===== src/rtl/pipeline_stage_chain.sv =====
// pipeline_stage_chain
// Parametrised chain of pipeline registers with per-stage stall, flush,
// valid tracking and bubble insertion, plus saturating counters for
// last-stage bubbles and front-end stalls. Stage 0 is the IF/ID boundary,
// stage STAGES-1 feeds execute.
//
// Ports
//   clk_i          single clock, rising edge
//   rst_i          synchronous active-high reset
//   in_data_i      payload presented to stage 0
//   in_valid_i     in_data_i carries a real instruction
//   in_ready_o     stage 0 loads this cycle (~hold[0], from stall only)
//   stall_i        per-stage hold request
//   flush_i        per-stage squash to a bubble (overrides hold)
//   stage_data_o   registered payloads, stage i at [i*WIDTH +: WIDTH]
//   stage_valid_o  registered valid per stage
//   bubble_cnt_o   cycles with last-stage valid low (saturating)
//   stall_cnt_o    cycles with in_ready_o low (saturating)
module pipeline_stage_chain #(
   parameter int                 WIDTH   = 32,
   parameter int                 STAGES  = 2,
   parameter logic [WIDTH-1:0]   NOP_VAL = '0,
   parameter int                 CNT_W   = 16
) (
   input  logic                      clk_i,
   input  logic                      rst_i,
   input  logic [WIDTH-1:0]          in_data_i,
   input  logic                      in_valid_i,
   output logic                      in_ready_o,
   input  logic [STAGES-1:0]         stall_i,
   input  logic [STAGES-1:0]         flush_i,
   output logic [STAGES*WIDTH-1:0]   stage_data_o,
   output logic [STAGES-1:0]         stage_valid_o,
   output logic [CNT_W-1:0]          bubble_cnt_o,
   output logic [CNT_W-1:0]          stall_cnt_o
);

   logic [STAGES-1:0] hold_w;
   logic [WIDTH-1:0]  src_data_w  [STAGES];
   logic [STAGES-1:0] src_valid_w;

   logic [WIDTH-1:0]  data_q  [STAGES];
   logic [WIDTH-1:0]  data_d  [STAGES];
   logic [STAGES-1:0] valid_q;
   logic [STAGES-1:0] valid_d;
   logic [CNT_W-1:0]  bubble_cnt_q, bubble_cnt_d;
   logic [CNT_W-1:0]  stall_cnt_q,  stall_cnt_d;

   // A downstream hold freezes every upstream stage.
   always_comb begin
      hold_w = '0;
      hold_w[STAGES-1] = stall_i[STAGES-1];
      for (int i = STAGES - 2; i >= 0; i--) begin
         hold_w[i] = stall_i[i] | hold_w[i+1];
      end
   end

   assign in_ready_o = ~hold_w[0];

   // Source of each stage when it loads. A held predecessor feeds a bubble
   // downstream instead of duplicating its contents. An invalid input is
   // normalised to NOP_VAL so an empty stage never shows stale payload.
   for (genvar g = 0; g < STAGES; g++) begin : g_src
      if (g == 0) begin : g_first
         assign src_data_w[g]  = in_valid_i ? in_data_i : NOP_VAL;
         assign src_valid_w[g] = in_valid_i;
      end else begin : g_rest
         assign src_data_w[g]  = hold_w[g-1] ? NOP_VAL : data_q[g-1];
         assign src_valid_w[g] = ~hold_w[g-1] & valid_q[g-1];
      end
   end

   always_comb begin
      for (int i = 0; i < STAGES; i++) begin
         data_d[i]  = data_q[i];
         valid_d[i] = valid_q[i];
         if (flush_i[i]) begin
            data_d[i]  = NOP_VAL;
            valid_d[i] = 1'b0;
         end else if (!hold_w[i]) begin
            data_d[i]  = src_data_w[i];
            valid_d[i] = src_valid_w[i];
         end
      end

      bubble_cnt_d = bubble_cnt_q;
      if (!valid_q[STAGES-1] && (bubble_cnt_q != {CNT_W{1'b1}})) begin
         bubble_cnt_d = bubble_cnt_q + 1'b1;
      end

      stall_cnt_d = stall_cnt_q;
      if (hold_w[0] && (stall_cnt_q != {CNT_W{1'b1}})) begin
         stall_cnt_d = stall_cnt_q + 1'b1;
      end
   end

   always_ff @(posedge clk_i) begin
      if (rst_i) begin
         for (int i = 0; i < STAGES; i++) begin
            data_q[i] <= NOP_VAL;
         end
         valid_q      <= '0;
         bubble_cnt_q <= '0;
         stall_cnt_q  <= '0;
      end else begin
         for (int i = 0; i < STAGES; i++) begin
            data_q[i] <= data_d[i];
         end
         valid_q      <= valid_d;
         bubble_cnt_q <= bubble_cnt_d;
         stall_cnt_q  <= stall_cnt_d;
      end
   end

   for (genvar g = 0; g < STAGES; g++) begin : g_out
      assign stage_data_o[g*WIDTH +: WIDTH] = data_q[g];
   end

   assign stage_valid_o = valid_q;
   assign bubble_cnt_o  = bubble_cnt_q;
   assign stall_cnt_o   = stall_cnt_q;

endmodule


===== config.mk =====
export PLATFORM = ihp-sg13g2
export DESIGN_NAME = pipeline_stage_chain
export DESIGN_NICKNAME = d
export VERILOG_FILES = /design/src/rtl/pipeline_stage_chain.sv
export SDC_FILE = /design/constraint.sdc
export NUM_CORES = 1
export LEC_CHECK = 0
export BUFFER_PORTS_ARGS = -buffer_cell sg13g2_buf_2
export CORE_MARGIN = 25
export CORE_UTILIZATION = 54
export CTS_BUF_LIST = sg13g2_buf_2
export CTS_CLUSTER_DIAMETER = 200
export DETAILED_ROUTE_END_ITERATION = 16
export PLACE_DENSITY_LB_ADDON = 0.25
export SYNTH_ARGS = -nofsm -noshare
export SYNTH_HDL_FRONTEND = slang
export SYNTH_SLANG_ARGS = --single-unit

===== constraint.sdc =====
create_clock -name clk_i -period 1.7 [get_ports clk_i]
set_input_delay 0.425 -clock clk_i [delete_from_list [all_inputs] [get_ports clk_i]]
set_output_delay 0.425 -clock clk_i [all_outputs]
set_load 0.1 [all_outputs]

# Word level (Yosys, flattened, before mapping)

Memory sizes are Yosys's and may differ from the RTL's.
Index checks and enable logic that the tools add are counted.

Add/sub/neg operators: 2
Equal/unequal tests: 2
Multiplexer cells: 11
Bitwise operators: 5
Reduce and logical (&&, ||, !) cells: 5

Operator list:

| operator              | number |
|---|---|
| $mux 32               | 8 |
| $add 16x1->16 const B | 2 |
| $ne 16x16->1 const B  | 2 |
| $reduce_or 2->1       | 2 |
| $mux 1                | 3 |
| $or 1x1->1            | 3 |
| $logic_and 1x1->1     | 2 |
| $and 1x1->1           | 1 |
| $logic_not 1->1       | 1 |
| $not 1->1             | 1 |

Register bits after elaboration: 34
Bits in writable memories: 64
Output and inout bits: 99
Memories kept: 1

Memories:

| name   | words | width | rd ports | clocked after Yosys merged registers in | wr ports | line | RTL |
|---|---|---|---|---|---|---|---|
| data_q | 2     | 32    | 2        | 0                                       | 2        | 42   | `logic [WIDTH-1:0] data_q [STAGES];` |

# Longest topological paths before layout

Gate-level depths: netlist (run 1).

Depth after elaboration: 5
Mapped depth: 8
Gate-level depth less buffers: 4

# Worst setup path after synthesis (run 1)

No wires, ideal clock.

Path kind: input to output
Start: input port stall_i[1]
End: output port in_ready_o
Data arrival time: 1167 ps
Path slack: 108 ps
Cell stages on the path: 5
Path through: buf_4 -> or2_1 -> buf_2 -> inv_1 -> buf_1

Word-level cells in the longest chain between the ends: 2

Ends and longest elaborated chain:

| element            | line | RTL |
|---|---|---|
| start: declaration | 30   | `input logic [STAGES-1:0] stall_i,` |
| $or 1x1->1         | 54   | `hold_w[i] = stall_i[i] \| hold_w[i+1];` |
| $not 1->1          | 58   | `assign in_ready_o = ~hold_w[0];` |
| end: declaration   | 29   | `output logic in_ready_o,` |

Every way passes these cells.

# Worst setup path after layout (run 1)

Same ends and word-level chain as after synthesis.

==> summary.txt, run 1 <==
Critical path
  – Setup CP Type: in2out
  – Slowest stage cell on the critical path: inv_1
  – Startpoint Class: input pin
  – CP top delay family: buffers and inverters
  – RR Startpoint: bubble_cnt_o[1]
  – CP Max Fanout: 7
  – Critical Path Sink Type: primary output
  – Critical-path cell list: buf_2 -> or2_1 -> inv_1 -> buf_16
  – Critical Path RT: 1.27 ns
  – Buf/Inv on CP: 3
  – Crit path from: stall_i[1]
  – Crit-path max cell delay: 0.19 ns
  – Arrival @ worst endpoint: 1.00 ns

Timing
  – Period utilization: 83.73%
  – Fin Hold WS: 0.2702 ns
  – Final min period: 1.423 ns
  – Max Fclk: 702.6 MHz
  – Final Hold Fails: 0
  – Relative slew slack: 84.86%
  – Skew final: 0.01169 ns
  – Worst Tran Pin Value: 0.3795 ns
  – Setup TNS: 0 ns
  – Pins Over Slew Limit: 0
  – Final setup vio count: 0
  – Unrepaired setup endpoints after global routing: false
  – Max-fanout violation count: 1

Floorplanning
  – N_taps: 0
  – Die area: 29,530 µm²
  – Die width: 171.9 µm
  – Die Y: 171.9 µm
  – Row cnt: 31
  – Core area: 14,170 µm²
  – Ports: 138
  – Initial Utilization: 56.57%

Route
  – DR WL/cell: 26.15 µm
  – Initial DRC Count: 286
  – DR DRC count: 0
  – Detailed Route WL: 18.83 mm
  – Routed Antenna Nets: 0
  – Vias: 3,998
  – 1st-pass router iterations: 4
  – Via density: 5.553

Synthesis
  – YS warnings: 1
  – Post-synthesis cell count: 446
  – Yosys cell types: 25
  – Syn Std Cell Area: 8018 µm²
  – Avg Cell Area, Syn: 17.98 µm²
  – #FFs+latches synth: 98
  – Post-synth top area cell: dfrbpq_1
  – Synth area leaders: dfrbpq_1 (60%), a21oi_1 (6.9%), nand3_1 (4.9%), a22oi_1 (4.5%), nor2_1 (4.3%)
  – Synth top area share: 59.89%
  – Seq/Total Area, Yosys: 59.89%

Clocking
  – Worst skew pair latency: 0.33 ns
  – CTS tree: done
  – Clock transition at path regs: 0.08 ns
  – Post-CTS setup buffer count: 0
  – CTS Hold Bufs: 0
  – CTS resizes: 0
  – Clk sinks: 98
  – Root Driver: buf_2
  – H-tree depth: 4
  – Num CTS Buffers: 17
  – CTS max path bufs: 2

GRT
  – Busiest grt layer: Metal2
  – Largest net degree at the start of global routing: 17
  – Metal2 Track Usage GR: 24.02%
  – GRT overflow: 0
  – Initial antenna violation count: 0
  – GRT Util Overall: 8.716%
  – First-pass GRT wire length: 28.72 mm
  – GR Util Metal3: 12.19%
  – Metal4 Use GR: 0%
  – Number of global-route vias before repair: 4,041

Status
  – Failing checks: max-fanout violations
  – Status: finished with violations

Power and ir drop
  – P_leak: 0.2880 µW
  – Max rail drop VDD: 0.009339 V
  – PwrDens: 400.3 nW/µm²

Finish
  – Area Growth Syn to Fin: 28.40%
  – Most common cell after layout, fill and taps aside: buf_2
  – Share of layout cells above drive strength 1: 22.64%
  – Footprint of the multi-input gates: 2887 µm²
  – # fillers: 679
  – Sequential cell area: 4801 µm²
  – Layout Cells excl Fill: 720
  – Most frequent cells in the layout: buf_2 (157), dfrbpq_1 (98), tiehi (98)
  – Antenna diode count: 0
  – Fin nets: 747

Placed design
  – Routability cong.: 0.5586
  – DPL Wire Length: 15.23 mm
  – Buffers on Ports: 137
  – Placed insts: 689

Min path
  – Min-Delay Path Class: in2reg
  – Hold_sp: in_data_i[6]

Flow run
  – Max-cap violations: 0
==> worst reg2reg max path, stage by stage (launching register included) <==
cell	delay (ns)
dfrbpq_1	0.28
nand4_1	0.36
nor4_2	0.35
and4_1	0.24
nor3_1	0.04
==> kinds of logic after synthesis <==
kind of cell / synth area share (%)
DFF: 59.89
other: 0.09053
AOI/OAI and AO/OA: 12.52
and+or+nand+nor: 21.43
buffers and inverters: 4.029
muxes: 2.037
==> final cells by class <==
cell class | count | share of cell area (%)
sequential | 98 | 46.63
multi-input combinational | 304 | 28.04
clock inverter | 14 | 0.7402
tie | 98 | 6.909
timing repair buffer | 181 | 15.76
inverter | 8 | 0.4230
clock buffer | 17 | 1.498
==> through the flow <==
| stage | setup slack (ns) | utilization (%) | power (µW) | instance area (µm²) |
|---|---|---|---|---|
| 2_1_floorplan | 0.1077 | - | 3372 | 8722 |
| 3_3_place_gp | 0.2067 | 71.01 | 3459 | 10060 |
| 3_5_place_dp | 0.1122 | 71.01 | 3466 | 10060 |
| 4_1_cts | 0.2644 | 72.63 | 4141 | 10290 |
| 5_1_grt | 0.2207 | 72.63 | 4241 | 10290 |
| 6_report | 0.2767 | 72.63 | 4121 | 10290 |
==> metal layers <==
| layer | wire length (µm) | up-vias | share of wire, % |
|---|---|---|---|
| Metal3 | 7609 | 108 | 40 |
| Metal1 | - | 2093 | - |
| Metal5 | 0 | - | 0 |
| Metal2 | 10740 | 1797 | 57 |
| Metal4 | 477 | 0 | 2.5 |
==> registers in the layout (all words and copies together) (netlist names) <==
register       cells
data_q            64
bubble_cnt_o      16
stall_cnt_o       16
stage_valid_o      2
==> synthesized netlist by cell type, drive strengths merged <==
master  number
a22oi       33
and4         9
nor3        15
dfrbpq      98
nand2       38
nor2        47
mux2         9
nor2b       12
o21ai        7
nand2b       2
a221oi       2
nor4         3
nand3       43
inv          8
or2          3
or3          2
tiehi        1
a21oi       61
nand4        7
and2         5
and3         6
buf         35
==> path summary, 6_finish.rpt <==
check             slack [ns]               end  cells past startpoint
setup / recovery        0.28        in_ready_o                      4
hold / removal          0.27      data_q[0][6]                      3
setup reg to reg        0.34  bubble_cnt_o[14]                      4
hold reg to reg         0.32      data_q[0][7]                      2
==> where the power goes <==
part,switching [µW],internal (µW),total (µW)
registers,15.3,3100,3120
logic,205,74.2,279
clock network,500,221,721
total,721,3400,4120
(Power assumes the default switching activity.)
==> run 2: changes to the inputs <==
Clock period 1.7 ns to 1.32 ns, I/O delays scaled along.
==> summary.txt, run 2 (synthesis results as in run 1) <==
Route
  – Vias: 3,990
  – Initial DRC Count: 305
  – Routed Antenna Nets: 0
  – DR WL/cell: 25.37 µm
  – Detailed Route WL: 18.49 mm
  – DR DRC count: 0
  – 1st-pass router iterations: 4
  – Via density: 5.473

Clocking
  – Clk sinks: 98
  – H-tree depth: 4
  – Root Driver: buf_2
  – CTS Hold Bufs: 0
  – CTS resizes: 0
  – Num CTS Buffers: 17
  – Post-CTS setup buffer count: 0
  – Worst skew pair latency: 0.34 ns
  – Clock transition at path regs: 0.08 ns
  – CTS tree: done
  – CTS max path bufs: 2

Timing
  – Unrepaired setup endpoints after global routing: false
  – Skew final: 0.01362 ns
  – Fin Hold WS: 0.1631 ns
  – Worst Tran Pin Value: 0.3097 ns
  – Final min period: 1.271 ns
  – Max Fclk: 786.7 MHz
  – Setup WS post-layout: 0.04889 ns
  – Relative slew slack: 87.65%
  – Period utilization: 96.30%
  – Final setup vio count: 0
  – Setup TNS: 0 ns
  – Max-fanout violation count: 1
  – Final Hold Fails: 0
  – Pins Over Slew Limit: 0

GRT
  – First-pass GRT wire length: 28.12 mm
  – Metal2 Track Usage GR: 22.75%
  – Number of global-route vias before repair: 4,105
  – GRT Util Overall: 8.506%
  – Metal4 Use GR: 0.1238%
  – GR Util Metal3: 12.33%
  – Busiest grt layer: Metal2
  – Largest net degree at the start of global routing: 17
  – Initial antenna violation count: 0
  – GRT overflow: 0

Finish
  – Max reg flops: 64
  – Fin nets: 756
  – Footprint of the multi-input gates: 2887 µm²
  – Area Growth Syn to Fin: 30.55%
  – Largest Register: data_q
  – Most frequent cells in the layout: buf_2 (159), tiehi (98), dfrbpq_1 (77)
  – Share of layout cells above drive strength 1: 26.06%
  – # fillers: 646
  – Sequential cell area: 4839 µm²
  – Most common cell after layout, fill and taps aside: buf_2
  – Antenna diode count: 0

Power and ir drop
  – PwrDens: 508.3 nW/µm²
  – Clk network pwr share: 17.3%
  – P_leak: 0.2858 µW
  – Psw: 921.7 µW
  – Combinational share of power: 7.0%
  – Sequential share of power: 75.7%
  – Final total power: 5321 µW
  – Max rail drop VDD: 0.008519 V
  – Switch share: 17.32%
  – Pint: 4399 µW

Critical path
  – CP Max Fanout: 6
  – Arrival @ worst endpoint: 0.94 ns
  – Setup CP Type: in2out
  – Critical Path Sink Type: primary output
  – Startpoint Class: input pin
  – Critical Path RT: 0.99 ns

Placed design
  – DP Worst Slack: 0.01124 ns
  – Buffers on Ports: 137
  – Routability cong.: 0.5670
  – DPL Wire Length: 15.17 mm

Status
  – Status: finished with violations
  – Failing checks: max-fanout violations

Floorplanning
  – Die Y: 171.9 µm
  – N_taps: 0
  – Core area: 14,170 µm²
  – Ports: 138
  – Initial Utilization: 56.57%
  – Die area: 29,530 µm²
  – Die width: 171.9 µm
  – Row cnt: 31

Flow run
  – Max-cap violations: 0

Min path
  – Min-Delay Path Class: in2reg
run 2: final timing paths:
check / end / from / cells past startpoint / slack [ns]
setup / recovery: in_ready_o / stall_i[1] / 5 / 0.05
hold / removal: data_q[0][12] / in_data_i[12] / 3 / 0.16
setup reg to reg: stall_cnt_o[14] / stall_cnt_o[0] / 5 / 0.13
hold reg to reg: stall_cnt_o[6] / stall_cnt_o[6] / 1 / 0.31
run 2: critical path, stage by stage:
cell	delay (ns)
buf_2	0.06
or2_1	0.17
inv_1	0.16
buf_8	0.13
buf_16	0.09
run 2: through the flow:
stage               area, µm²  std cells  utilization (%)
floorplan                8762        543                -
global placement        10240        698            72.22
detailed placement      10240        698            72.22
CTS                     10470        729            73.85
global route            10470        729            73.85
finish                  10470        729            73.85
run 2: layout make-up:
type	count	area share, %
Timing Repair Buffer	190	16.78
Clock inverter	14	0.7280
Multi-Input combinational cell	304	27.58
Inverter	8	0.4160
Clock buffer	17	1.473
Sequential cell	98	46.23
Tie cell	98	6.795
run 2: power by group through the flow:
stage | Clock, µW | Combinational (µW) | Sequential (µW)
2_1_floorplan | 0 | 141 | 4210
3_3_place_gp | 0 | 361 | 4120
3_5_place_dp | 0 | 369 | 4120
4_1_cts | 948 | 370 | 4020
5_1_grt | 1060 | 404 | 4010
6_report | 920 | 375 | 4030
run 2: layer usage:
layer,part of all wire (%),routed length [µm]
Metal5,0,0
Metal4,2.0,365
Metal3,41,7588
Metal2,57,10540
==> run 3: changes to the inputs <==
Settings changed: REMOVE_ABC_BUFFERS set to 1.
==> summary.txt, run 3 (synthesis results as in run 1) <==
Critical path
  – CP top delay family: buffers and inverters
  – Arrival @ worst endpoint: 0.89 ns
  – Slowest stage cell on the critical path: buf_4
  – Crit-path max cell delay: 0.21 ns
  – Critical Path Sink Type: primary output
  – RR Startpoint: stall_cnt_o[0]
  – Buf/Inv on CP: 2
  – Crit path from: bubble_cnt_o[13]
  – Startpoint Class: flip-flop
  – CP Max Fanout: 7
  – Critical Path RT: 0.99 ns
  – Critical-path cell list: buf_1 -> buf_4
  – Setup CP Type: reg2out

Power and ir drop
  – P_leak: 0.2819 µW
  – Psw: 926.5 µW
  – Switch share: 17.44%
  – PwrDens: 510.3 nW/µm²
  – Final total power: 5313 µW
  – Max rail drop VDD: 0.008318 V
  – Sequential share of power: 75.6%
  – Pint: 4386 µW
  – Combinational share of power: 7.0%
  – Clk network pwr share: 17.4%

Timing
  – Max Fclk: 818.5 MHz
  – Final setup vio count: 0
  – Relative slew slack: 87.49%
  – Period utilization: 92.56%
  – Final Hold Fails: 0
  – Unrepaired setup endpoints after global routing: false
  – Skew final: 0.01698 ns
  – Setup TNS: 0 ns
  – Final min period: 1.222 ns
  – Worst Tran Pin Value: 0.3138 ns
  – Max-fanout violation count: 1
  – Pins Over Slew Limit: 0

Floorplanning
  – Initial Utilization: 56.57%
  – Core area: 14,170 µm²
  – Ports: 138
  – N_taps: 0
  – Die width: 171.9 µm
  – Row cnt: 31
  – Die Y: 171.9 µm
  – Die area: 29,530 µm²

Finish
  – Largest Register: data_q
  – # fillers: 672
  – Layout Cells excl Fill: 731
  – Share of layout cells above drive strength 1: 23.12%
  – Most common cell after layout, fill and taps aside: buf_2
  – Antenna diode count: 0
  – Footprint of the multi-input gates: 2889 µm²
  – Fin nets: 758
  – Most frequent cells in the layout: buf_2 (159), dfrbpq_1 (98), tiehi (98)
  – Area Growth Syn to Fin: 29.85%
  – Sequential cell area: 4801 µm²
  – Max reg flops: 64

Route
  – Initial DRC Count: 213
  – DR DRC count: 0
  – Routed Antenna Nets: 0
  – Metal3 routed WL: 8.090 mm
  – Via density: 5.367
  – 1st-pass router iterations: 4
  – DRT Metal2 WL: 10.27 mm
  – Routed Metal4 length: 220 µm
  – Detailed Route WL: 18.58 mm
  – Vias: 3,923
  – DR WL/cell: 25.41 µm

Clocking
  – Clk sinks: 98
  – Worst skew pair latency: 0.35 ns
  – H-tree depth: 4
  – CTS tree: done
  – CTS max path bufs: 2
  – Num CTS Buffers: 17
  – Clock transition at path regs: 0.08 ns
  – Root Driver: buf_2

Placed design
  – Routability cong.: 0.5661
  – Placed insts: 700
  – DPL Wire Length: 15.14 mm
  – Buffers on Ports: 137

Status
  – Failing checks: max-fanout violations
  – Status: finished with violations

Flow run
  – Max-cap violations: 0

GRT
  – GRT overflow: 0
  – Number of global-route vias before repair: 4,022
  – Largest net degree at the start of global routing: 17
  – First-pass GRT wire length: 28.27 mm
  – GRT Util Overall: 8.547%
  – Initial antenna violation count: 0

Min path
  – Hold_sp: in_data_i[21]
  – Min-Delay Path Class: in2reg
[run 3: changes by cell type in the layout (fill, tap and decap cells not counted), moves of 2 or more]
cell / before / now
dfrbpq_1: 77 / 98
dfrbpq_2: 21 / 0
buf_1: 42 / 45
buf_8: 5 / 2
buf_4: 0 / 2
[run 3: through the flow]
| stage | util (%) | area [µm²] | hold slack, ns | setup WS [ns] |
|---|---|---|---|---|
| after global placement | 71.63 | 10150 | 0.2935 | 0.09081 |
| after CTS | 73.26 | 10380 | 0.1493 | 0.02819 |
| after detailed placement | 71.63 | 10150 | 0.3029 | -0.003857 |
| final | 73.45 | 10410 | 0.1605 | 0.09825 |
| after floorplan | - | 8442 | 0.3827 | -0.9471 |
| after global routing | 73.45 | 10410 | 0.1057 | 0.003806 |
[run 3: area by class of cell]
cell class	instances	area share, %
multi-input combinational	304	27.74
tie	98	6.832
clock inverter	14	0.7320
sequential	98	46.11
timing repair buffer	192	16.68
inverter	8	0.4183
clock buffer	17	1.481
[run 3: timing repair]
item                       4_1_cts  5_1_grt
resized for setup                0        5
hold buffers                     0        0
setup endpoints to repair        0        4
setup buffers                    0        0
[run 3: worst paths after layout]
check	to	slack, ns	cells past startpoint
setup / recovery	bubble_cnt_o[13]	0.1	2
hold / removal	data_q[0][21]	0.16	3
hold reg to reg	data_q[0][8]	0.32	2
setup reg to reg	stall_cnt_o[14]	0.12	5
[run 3: power by group through the flow]
| stage | clock network (µW) | logic (µW) | registers (µW) |
|---|---|---|---|
| floorplan | 0 | 105 | 4200 |
| global placement | 0 | 355 | 4110 |
| detailed placement | 0 | 362 | 4110 |
| CTS | 952 | 364 | 4010 |
| global route | 1060 | 405 | 4000 |
| finish | 924 | 373 | 4020 |
[run 3: routing by layer]
layer | track usage, % | share of wire, %
Metal5 | 0 | 0
Metal4 | 0 | 1.2
Metal3 | 13.27 | 44
Metal2 | 21.85 | 55
[run 3: worst reg2reg max path, stage delays in order (launching register included)]
cell      delay, ns
dfrbpq_1       0.27
and4_2         0.24
and3_1         0.16
buf_1          0.15
nand3_1        0.11
a221oi_1       0.12
